==> config.mk <==
export PLATFORM = asap7
export DESIGN_NAME = main_memory_arbiter
export DESIGN_NICKNAME = d
export VERILOG_FILES = /design/src/rtl/main_memory_arbiter.sv
export SDC_FILE = /design/constraint.sdc
export NUM_CORES = 1
export LEC_CHECK = 0
export ABC_AREA = 1
export BUFFER_PORTS_ARGS = -buffer_cell BUFx2_ASAP7_75t_R
export CORE_MARGIN = 3
export CORE_UTILIZATION = 58
export CORNER = TC
export CTS_CLUSTER_DIAMETER = 5
export DETAILED_ROUTE_END_ITERATION = 10
export PLACE_DENSITY = 0.87
export RECOVER_POWER = 50
export SYNTH_ARGS = -nofsm -noshare
export SYNTH_HDL_FRONTEND = slang
export SYNTH_SLANG_ARGS = --single-unit
==> constraint.sdc <==
# times in ps, capacitances in fF
create_clock -name clk_i -period 685 [get_ports clk_i]
set_input_delay 137 -clock clk_i [delete_from_list [all_inputs] [get_ports clk_i]]
set_output_delay 137 -clock clk_i [all_outputs]
set_load 5 [all_outputs]
==> src/rtl/main_memory_arbiter.sv <==
// main_memory_arbiter: round-robin sharing of one main memory port between the I and D cache controllers, with watchdog abort
module main_memory_arbiter #(
  parameter int ADRES_BIT   = 32,
  parameter int BLOK_BIT    = 128,
  parameter int ZAMAN_ASIMI = 1023
) (
  input  logic                 clk_i,
  input  logic                 rst_ni,
  input  logic [ADRES_BIT-1:0] b_okuma_istek_adres_i,
  input  logic                 b_okuma_istek_gecerli_i,
  output logic [BLOK_BIT-1:0]  b_okuma_veri_blok_o,
  output logic                 b_okuma_istek_hazir_o,
  input  logic [ADRES_BIT-1:0] v_istek_adres_i,
  input  logic                 v_istek_gecerli_i,
  input  logic                 v_istek_yaz_i,
  input  logic [BLOK_BIT-1:0]  v_yazma_veri_blok_i,
  output logic [BLOK_BIT-1:0]  v_okuma_veri_blok_o,
  output logic                 v_istek_hazir_o,
  output logic [ADRES_BIT-1:0] anabellek_istek_adres_o,
  output logic                 anabellek_istek_gecerli_o,
  output logic                 anabellek_istek_yaz_o,
  output logic [BLOK_BIT-1:0]  anabellek_yazma_veri_blok_o,
  input  logic [BLOK_BIT-1:0]  anabellek_okuma_veri_blok_i,
  input  logic                 anabellek_istek_hazir_i,
  output logic                 zaman_asimi_o
);
  localparam logic [1:0] BOSTA = 2'd0;
  localparam logic [1:0] ISTEK = 2'd1;
  localparam logic [1:0] YANIT = 2'd2;

  logic [1:0]           state;
  logic                 owner;
  logic                 son_hibe;
  logic                 yaz_q;
  logic                 abort_q;
  logic [9:0]           cnt;
  logic [ADRES_BIT-1:0] addr_q;
  logic [BLOK_BIT-1:0]  wdata_q;
  logic                 grant_i;
  logic                 grant_d;
  logic                 timeout;
  logic [ADRES_BIT-1:0] sel_addr;

  // Arbitration: on a tie the requester that was not served last wins (owner/son_hibe: 1 = D)
  always_comb begin
    grant_d  = v_istek_gecerli_i && (!b_okuma_istek_gecerli_i || !son_hibe);
    grant_i  = b_okuma_istek_gecerli_i && !grant_d;
    sel_addr = grant_d ? v_istek_adres_i : b_okuma_istek_adres_i;
    timeout  = cnt == 10'(ZAMAN_ASIMI - 1);
  end

  // Transaction FSM: capture the winner in BOSTA, hold the memory request in ISTEK, report in YANIT
  always_ff @(posedge clk_i or negedge rst_ni) begin
    if (!rst_ni) begin
      state               <= BOSTA;
      owner               <= 1'b0;
      son_hibe            <= 1'b1;
      yaz_q               <= 1'b0;
      abort_q             <= 1'b0;
      cnt                 <= '0;
      addr_q              <= '0;
      wdata_q             <= '0;
      b_okuma_veri_blok_o <= '0;
      v_okuma_veri_blok_o <= '0;
    end else begin
      case (state)
        BOSTA: begin
          if (grant_i || grant_d) begin
            owner   <= grant_d;
            addr_q  <= sel_addr & ~ADRES_BIT'(15);
            yaz_q   <= grant_d && v_istek_yaz_i;
            wdata_q <= grant_d ? v_yazma_veri_blok_i : '0;
            cnt     <= '0;
            abort_q <= 1'b0;
            state   <= ISTEK;
          end
        end
        ISTEK: begin
          if (anabellek_istek_hazir_i) begin
            son_hibe <= owner;
            if (!yaz_q && !owner) b_okuma_veri_blok_o <= anabellek_okuma_veri_blok_i;
            if (!yaz_q && owner)  v_okuma_veri_blok_o <= anabellek_okuma_veri_blok_i;
            state <= YANIT;
          end else if (timeout) begin
            son_hibe <= owner;
            abort_q  <= 1'b1;
            if (!owner) b_okuma_veri_blok_o <= '0;
            if (owner)  v_okuma_veri_blok_o <= '0;
            state <= YANIT;
          end else begin
            cnt <= cnt + 10'd1;
          end
        end
        YANIT: begin
          cnt     <= '0;
          abort_q <= 1'b0;
          state   <= BOSTA;
        end
        default: state <= BOSTA;
      endcase
    end
  end

  // Outputs decoded from state so an async reset clears them immediately
  always_comb begin
    anabellek_istek_gecerli_o   = state == ISTEK;
    anabellek_istek_adres_o     = anabellek_istek_gecerli_o ? addr_q : '0;
    anabellek_istek_yaz_o       = anabellek_istek_gecerli_o && yaz_q;
    anabellek_yazma_veri_blok_o = anabellek_istek_gecerli_o ? wdata_q : '0;
    b_okuma_istek_hazir_o       = state == YANIT && !owner;
    v_istek_hazir_o             = state == YANIT && owner;
    zaman_asimi_o               = state == YANIT && abort_q;
  end
endmodule
==> results of run 1 <==
## cells in the mapped netlist (all sizes together)
cell type  number  area [um2]
DFFASRHQN     428         162
AO22          129        16.9
NOR2          588        62.9
INV           431        19.0
AOI21         257        30.0
NAND2          20        1.98
XNOR2           2       0.321
AND2          131        11.5
OR3             1      0.0875
OAI21          12        1.40
OA21            6       0.612
NOR3            1       0.160
TIELO           1      0.0437
NAND3           4       0.642
AND3          134        11.7
XOR2            3       0.481
BUF           176        17.9
TIEHI           1      0.0437
OAI22          31        4.52
AO21           30        2.62
## final timing paths
kind / from / to / slack [ps]
max in group asynchronous: rst_ni / wdata_q[112] / 178
worst max register to register: state[0] / wdata_q[83] / 164
worst min register to register: son_hibe / son_hibe / 60
min in group asynchronous: rst_ni / v_okuma_veri_blok_o[103] / 54
worst max-delay path: state[0] / anabellek_yazma_veri_blok_o[66] / 73
worst min-delay path: v_istek_adres_i[25] / addr_q[25] / 51
## placed cells by master, fill, tap and decap left out, types with 16 or more instances in the layout
cell	instances
BUFx2	747
DFFASRHQNx1	428
TIEHIx1	428
INVx1	424
NOR2x1	392
AOI21x1	257
NOR2x2	196
AND3x1	134
AND2x2	131
AO22x1	129
BUFx16f	52
OAI22x1	31
AO21x1	30
NAND2x1	16
## tightest hold or removal path: cells and delay by family
kind                   cells  cell delay (ps)
AOI/OAI and AO/OA          1                8
buffers and inverters      1               15
and+or+nand+nor            1               10
## cell type report
class	instances	area [um2]	area share
flip-flops and latches	428	162	0.374
multi-input cells	1349	146	0.336
repair buffers	766	58.2	0.134
clock buffers	75	20.2	0.0465
inverters	431	19.0	0.0438
tie cells	432	18.9	0.0436
well taps	178	5.19	0.0120
clock inverters	29	4.39	0.0101
## logic make-up (layout without fill, tap and decap cells)
group	Yosys count	after routing	synth area share
and+or+nand+nor	879	879	0.258
buffers and inverters	607	1301	0.107
AOI/OAI and AO/OA	465	465	0.162
DFF	428	428	0.470
other	2	432	0.000254
xor gates and xnor gates	5	5	0.00232
## through the flow
stage / area, um2 / setup slack [ps] / hold WS (ps) / cells / util
floorplan: 364 / 278 / 57.9 / 2816 / -
global placement: 409 / 161 / 59.7 / 3582 / 0.699
detailed placement: 409 / 144 / 59.2 / 3582 / 0.699
CTS: 434 / 148 / 36.6 / 3686 / 0.741
global route: 434 / 77.6 / 44.6 / 3688 / 0.741
finish: 434 / 73.0 / 51.3 / 3688 / 0.741
## report_power, final
group / leakage [uW] / switching (uW) / internal, uW
clock: 0.0354 / 380 / 641
sequential: 0.0738 / 134 / 1290
combinational: 0.181 / 1860 / 882
## flip-flops by register name (all words and copies together), names as in the netlist
register and count:
yaz_q 1, state 2, owner 1, abort_q 1
v_okuma_veri_blok_o 128, cnt 10, addr_q 28, son_hibe 1
wdata_q 128, b_okuma_veri_blok_o 128
## routing by layer
| layer | routed length (um) | vias up |
|---|---|---|
| M6 | 20 | 4 |
| M1 | - | 9083 |
| M4 | 1920 | 596 |
| M3 | 4660 | 2480 |
| M5 | 1190 | 14 |
| M2 | 2690 | 13704 |
| M7 | 0 | - |
==> impl_metrics.toml, run 1 <==
[final_layout]
n_fill_cell = 2543
diodes = 0
area_delta_synth_final_pct = 25.7
drive_gt1_frac = 0.347
nNetsFinal = 3791

[clock_tree]
cts_setup_buffers = 0
holdBufCountCts = 0
ctsResizeCount = 0
htree_levels = 2
cts_tree = "built"
clk_latency_ps = 104
cts_buffers = 57
clk_root_buffer_cell = "BUFx8"
clock_path_buffers = 3
cts_sinks = 428
clk_pin_slew_ps = 12

[global_routing]
grt_pass1_vias = 23873
grt_max_degree = 139
overflow = 0
busiest_layer = "M3"
grt.total_usage = 0.132
grt_pass1_wl_um = 15100
use_m2 = 0.231
use_m4 = 0.0941
gr-usage-m3 = 0.245

[floorplan]
dieArea_um2 = 924
rows = 89
coreArea_um2 = 585
die_width_um = 30.4
fp.dieH_um = 30.4
start_util = 0.590
ios = 747

[synthesis]
synth_seq_area_share = 0.470
synth_area_um2 = 345
ys_warn_count = 1
avgSynthCellArea_um2 = 0.145
synth.distinct_cells = 28
ys_ff_latch = 428
syn_inst = 2386

[power_and_ir_drop]
powerDensity_nw_per_um2 = 12000
ir_drop_uv = 4280
finalPower_uw = 5190
p_leak_uw = 0.290

[run_status]
outcome = "complete, but fails checks"
violations = "slew limit"

[drt]
viasPerCell = 7.02
drt-total-wl_um = 10500
drc = 0
first_pass_iters = 4
post_drt_wl_per_cell_um = 2.84
postRouteAntennaNets = 0
dr_total_vias = 25881
drtIter0Drc = 558

[sta]
maxSlewViolCount = 153
hold_viol_final = 0
fin_crit_sh = 0.893
slew_headroom = -0.330
fin_crit_ps = 612
rsz0062_at_grt = "no"
tns_ps = 0
worst_pin_slew_ps = 425
finalClockSkew_ps = 11.1
finalSetupViolCount = 0
fmax_ghz = 1.63

[critical_path]
path_buf_inv = 3
critPathRequiredTime_ps = 548
path_delay_family = "buffers and inverters"
end_kind = "primary output"
crit_fanout = 111
critPathArrivalTime_ps = 475
crit_chain = "INVx1, BUFx6f, AND3x1, BUFx2"
start_kind = "flip-flop"
path_class = "flip-flop to primary output"
slowest_delay_ps = 85
path_depth = 4
critical_path.slowest_cell = "INVx1"
reg2regPathDepth = 6

[place]
port_buffers = 734
dp_hpwl_um = 7930
globalplace.congestion = 0.601

[min_path]
hold_depth = 3
hold_class = "input pin to flip-flop"

[run]
max_cap_viol_count = 0
Note: power is estimated with default switching activity, not from simulation.
==> inputs of run 2 (changes only) <==
==> constraint.sdc (replaced) <==
# times in ps, capacitances in fF
create_clock -name clk_i -period 685 [get_ports clk_i]
set_input_delay 34.25 -clock clk_i [delete_from_list [all_inputs] [get_ports clk_i]]
set_output_delay 34.25 -clock clk_i [all_outputs]
set_load 5 [all_outputs]
==> impl_metrics.toml, run 2 (synthesized netlist as in run 1, its figures left out) <==
[final_layout]
most-common-layout-cells = "BUFx2 (1657), DFFASRHQNx1 (428), TIEHIx1 (428), INVx1 (423), NOR2x1 (391)"
area_delta_synth_final_pct = 45.5
stdcell_area_um2 = 502
finalNonFillerCells = 4614
drive_gt1_frac = 0.484
largest_registers = "b_okuma_veri_blok_o x128, v_okuma_veri_blok_o x128, wdata_q x128"
final_common_cell = "BUFx2"
nNetsFinal = 4711
diodes = 0

[critical_path]
end_kind = "primary output"
slowest_delay_ps = 89
reg2regPathDepth = 6
critPathRequiredTime_ps = 651
critical_path.slowest_cell = "BUFx3"
path_class = "flip-flop to primary output"
start_kind = "flip-flop"
crit_chain = "INVx3, BUFx3, AND3x1, BUFx2"
path_depth = 4
path_delay_family = "buffers and inverters"
critPathArrivalTime_ps = 515
r2r_setup_slack_ps = 148
path_buf_inv = 3
crit_fanout = 67

[sta]
maxSlewViolCount = 301
setup_slack_ps = 136
slew_headroom = -1.03
fmax_ghz = 1.82
finalClockSkew_ps = 13.0
worst_pin_slew_ps = 650
fin_crit_sh = 0.801
hold_viol_final = 0
tns_ps = 0
rsz0062_at_grt = "no"
fin_crit_ps = 549
finalSetupViolCount = 0

[drt]
drt-total-wl_um = 16300
viasPerCell = 7.69
dr_total_vias = 35459
drc = 0
drtIter0Drc = 890
post_drt_wl_per_cell_um = 3.54
postRouteAntennaNets = 0
first_pass_iters = 4

[min_path]
hold_class = "input pin to flip-flop"
hold_depth = 5

[floorplan]
die_width_um = 30.4
dieArea_um2 = 924
rows = 89
start_util = 0.590
fp.dieH_um = 30.4
coreArea_um2 = 585
ios = 747

[run]
max_cap_viol_count = 1

[clock_tree]
cts_tree = "built"
clk_latency_ps = 107
cts_sinks = 428
clk_root_buffer_cell = "BUFx8"
cts_buffers = 59
holdBufCountCts = 740
clock_path_buffers = 3
cts_setup_buffers = 0
htree_levels = 2
clk_pin_slew_ps = 14

[place]
globalplace.congestion = 0.606
port_buffers = 734
place_area_um2 = 409
placed_cells = 3585
pre_cts_ws_ps = 208
dp_hpwl_um = 7930

[global_routing]
grt_pass1_wl_um = 20200
grt_pass1_vias = 30234
grt.total_usage = 0.180
overflow = 0
grt_max_degree = 161

[power_and_ir_drop]
p_leak_uw = 0.359
ir_drop_uv = 4450
finalPower_uw = 5740
powerDensity_nw_per_um2 = 11400

[run_status]
violations = "capacitance limit, slew limit"
outcome = "complete, but fails checks"
run 2: cell count changes in the layout (fill, tap and decap cells not counted), moves of 3 or more:
cell and change:
BUFx2 +910, BUFx3 +7, BUFx8 -4, INVx3 +4
INVx8 +3
run 2: metal layers:
layer	track usage	routed length, um	vias to the layer above
M3	0.368	7820	5275
M7	0	51	-
M6	0.00268	56	32
M1	-	-	10929
M2	0.301	3370	17840
M5	0.121	2070	60
M4	0.0960	2960	1323
run 2: worst paths after layout:
check,from,to
setup / recovery,state[0],anabellek_yazma_veri_blok_o[113]
hold / removal,v_yazma_veri_blok_i[49],wdata_q[49]
setup reg to reg,state[0],addr_q[16]
hold reg to reg,son_hibe,son_hibe
max in group asynchronous,rst_ni,v_okuma_veri_blok_o[36]
min in group asynchronous,rst_ni,wdata_q[38]
run 2: through the flow:
stage	hold slack, ps	util
after floorplan	7.58	-
after global placement	57.7	0.699
after detailed placement	57.8	0.699
after CTS	-31.0	0.836
after global routing	-1.78	0.858
final	0.601	0.858
run 2: layout make-up:
type	instances	area [um2]
fill	1426	83.3
tie	432	18.9
timing repair buffer	1684	125
multi-input combinational	1349	146
inverter	431	19.0
clock inverter	39	5.63
tap	178	5.19
clock buffer	73	20.5
sequential	428	162
run 2: where the power goes:
group | internal (uW) | total [uW] | switching [uW]
clock network | 665 | 1100 | 437
registers | 1290 | 1470 | 184
logic | 1040 | 3160 | 2110
run 2: tightest hold or removal path: cells and delay by family:
kind / cells / cell delay, ps
buffers and inverters: 4 / 71
AOI/OAI and AO/OA: 1 / 19
==> inputs of run 3 (changes only) <==
- ABC_AREA: 1 -> 0
- CORE_UTILIZATION: 58 -> 53
- PLACE_DENSITY: 0.87 -> 0.83
- clock period: 685 -> 540 ps (I/O delays scaled with it)
==> impl_metrics.toml, run 3 <==
[run_status]
outcome = "complete, but fails checks"
violations = "capacitance limit, slew limit"

[floorplan]
rows = 87
dieArea_um2 = 891
die_width_um = 29.8
coreArea_um2 = 559
fp.dieH_um = 29.8
start_util = 0.539
ios = 747

[final_layout]
final_common_cell = "BUFx2"
area_delta_synth_final_pct = 49.7
finalNonFillerCells = 4273
most-common-layout-cells = "BUFx2 (1627), INVx1 (429), DFFASRHQNx1 (428), TIEHIx1 (428), AND3x1 (269)"
drive_gt1_frac = 0.496
fin_util = 0.806
nNetsFinal = 4389
largest_registers = "b_okuma_veri_blok_o x128, v_okuma_veri_blok_o x128, wdata_q x128"
diodes = 0

[critical_path]
critical_path.slowest_cell = "DFFASRHQNx1"
reg2regPathDepth = 7
path_class = "flip-flop to primary output"
r2r-start = "cnt[4]"
reg2reg_to = "v_okuma_veri_blok_o[93]"
path_buf_inv = 3
critPathArrivalTime_ps = 470
path_delay_family = "buffers and inverters"
crit_chain = "INVx3, BUFx6f, AND3x1, BUFx2"
r2r_setup_slack_ps = 88
crit_fanout = 129
end_kind = "primary output"
start_kind = "flip-flop"
critPathRequiredTime_ps = 513
slowest_delay_ps = 99

[sta]
fmax_ghz = 2.01
fin_crit_ps = 497
maxSlewViolCount = 316
hold_viol_final = 0
tns_ps = 0
rsz0062_at_grt = "no"
worst_pin_slew_ps = 540
setup_slack_ps = 42.9
fin_crit_sh = 0.921
finalClockSkew_ps = 13.3
slew_headroom = -0.688
finalSetupViolCount = 0

[clock_tree]
clk_pin_slew_ps = 13
cts_sinks = 428
cts_tree = "built"
cts_buffers = 50
clock_path_buffers = 3
htree_levels = 2
clk_latency_ps = 100
clk_root_buffer_cell = "BUFx8"

[synthesis]
ys_warn_count = 1
async_reset_ff_frac = 1.00
ys_ff_latch = 428
avgSynthCellArea_um2 = 0.143
synth_ff_type = "DFFASRHQNx1"
yosys-top-cells-area = "DFFASRHQNx1 (54%), AND3x1 (7.8%), INVx1 (6.2%)"
syn_inst = 2114
synth_top_cell_by_area = "DFFASRHQNx1"
synth_area_um2 = 301
synth_top_area_share = 0.538
synth.distinct_cells = 29
synth_seq_area_share = 0.538
yosysMostFrequentCell = "INVx1"
synth_top_cells_by_count = "INVx1 (430), DFFASRHQNx1 (428), AND3x1 (269)"

[power_and_ir_drop]
ir_drop_uv = 7720
powerDensity_nw_per_um2 = 13600
p_leak_uw = 0.337
finalPower_uw = 6140

[global_routing]
grt.total_usage = 0.167
grt_pass1_vias = 27313
grt_pass1_wl_um = 18300
overflow = 0
grt_max_degree = 160

[drt]
wl_m4_um = 3740
first_pass_iters = 4
dr_total_vias = 33605
drt-total-wl_um = 14700
post_drt_wl_per_cell_um = 3.44
viasPerCell = 7.86
routedLengthm2_um = 3200
drtIter0Drc = 1240
drc = 0
wl_m3_um = 6390
postRouteAntennaNets = 0

[min_path]
holdPathEnd = "b_okuma_veri_blok_o[3]"
hold_depth = 5
hold_path.startpoint = "anabellek_okuma_veri_blok_i[3]"
hold_class = "input pin to flip-flop"

[place]
dp_hpwl_um = 7650
port_buffers = 734
globalplace.congestion = 0.609
pre_cts_ws_ps = 175
placed_cells = 3299

[run]
max_cap_viol_count = 2
==> run 3: tightest hold or removal path: stages <==
cell    delay [ps]
BUFx2           16
BUFx2           17
AND2x2          18
AND3x1          17
AO21x1          18
==> run 3: how the worst max path moves through the flow <==
stage          startpoint  slack, ps                                to  cells after the start
6_report         state[0]         43  anabellek_yazma_veri_blok_o[100]                      4
3_5_place_dp       cnt[0]        175           v_okuma_veri_blok_o[19]                      6
3_3_place_gp       cnt[0]        180           v_okuma_veri_blok_o[24]                      6
4_1_cts          state[0]        122   anabellek_yazma_veri_blok_o[42]                      4
5_1_grt          state[1]         80   anabellek_yazma_veri_blok_o[91]                      3
2_1_floorplan      cnt[4]        237          v_okuma_veri_blok_o[100]                      8
==> run 3: per-layer routing <==
metal  track usage  part of all wire
M7               0            0.0014
M6               0            0.0057
M5          0.0747             0.086
M4           0.130              0.25
M3           0.311              0.43
M2           0.315              0.22
==> run 3: area by class of cell <==
| cell class | count | area [um2] |
|---|---|---|
| flip-flops and latches | 428 | 162 |
| fillers | 1624 | 108 |
| tie cells | 432 | 18.9 |
| multi-input cells | 1079 | 104 |
| clock buffers | 64 | 17.7 |
| inverters | 430 | 18.8 |
| clock inverters | 24 | 2.51 |
| repair buffers | 1642 | 121 |
| well taps | 174 | 5.07 |
==> run 3: logic make-up after synthesis <==
logic type,count (synthesis),synth area share
simple gates,613,0.179
flops,428,0.538
buf+inv,605,0.115
compound gates,466,0.167
other cells,2,0.000290
==> run 3: stage by stage <==
stage / hold slack, ps / instance area [um2]
CTS: -22.2 / 436
floorplan: 0.332 / 320
global route: -0.508 / 451
detailed placement: 50.5 / 366
finish: 2.71 / 451
global placement: 50.3 / 366
==> run 3: power by group <==
group	total, uW	internal [uW]	switching (uW)
sequential	1770	1550	220
combinational	3190	1180	2020
clock	1170	707	466
==> run 3: repair_timing <==
action                                 CTS  global route
hold buffers                           679           205
setup buffers                            0             0
endpoints found under the hold margin  526           221
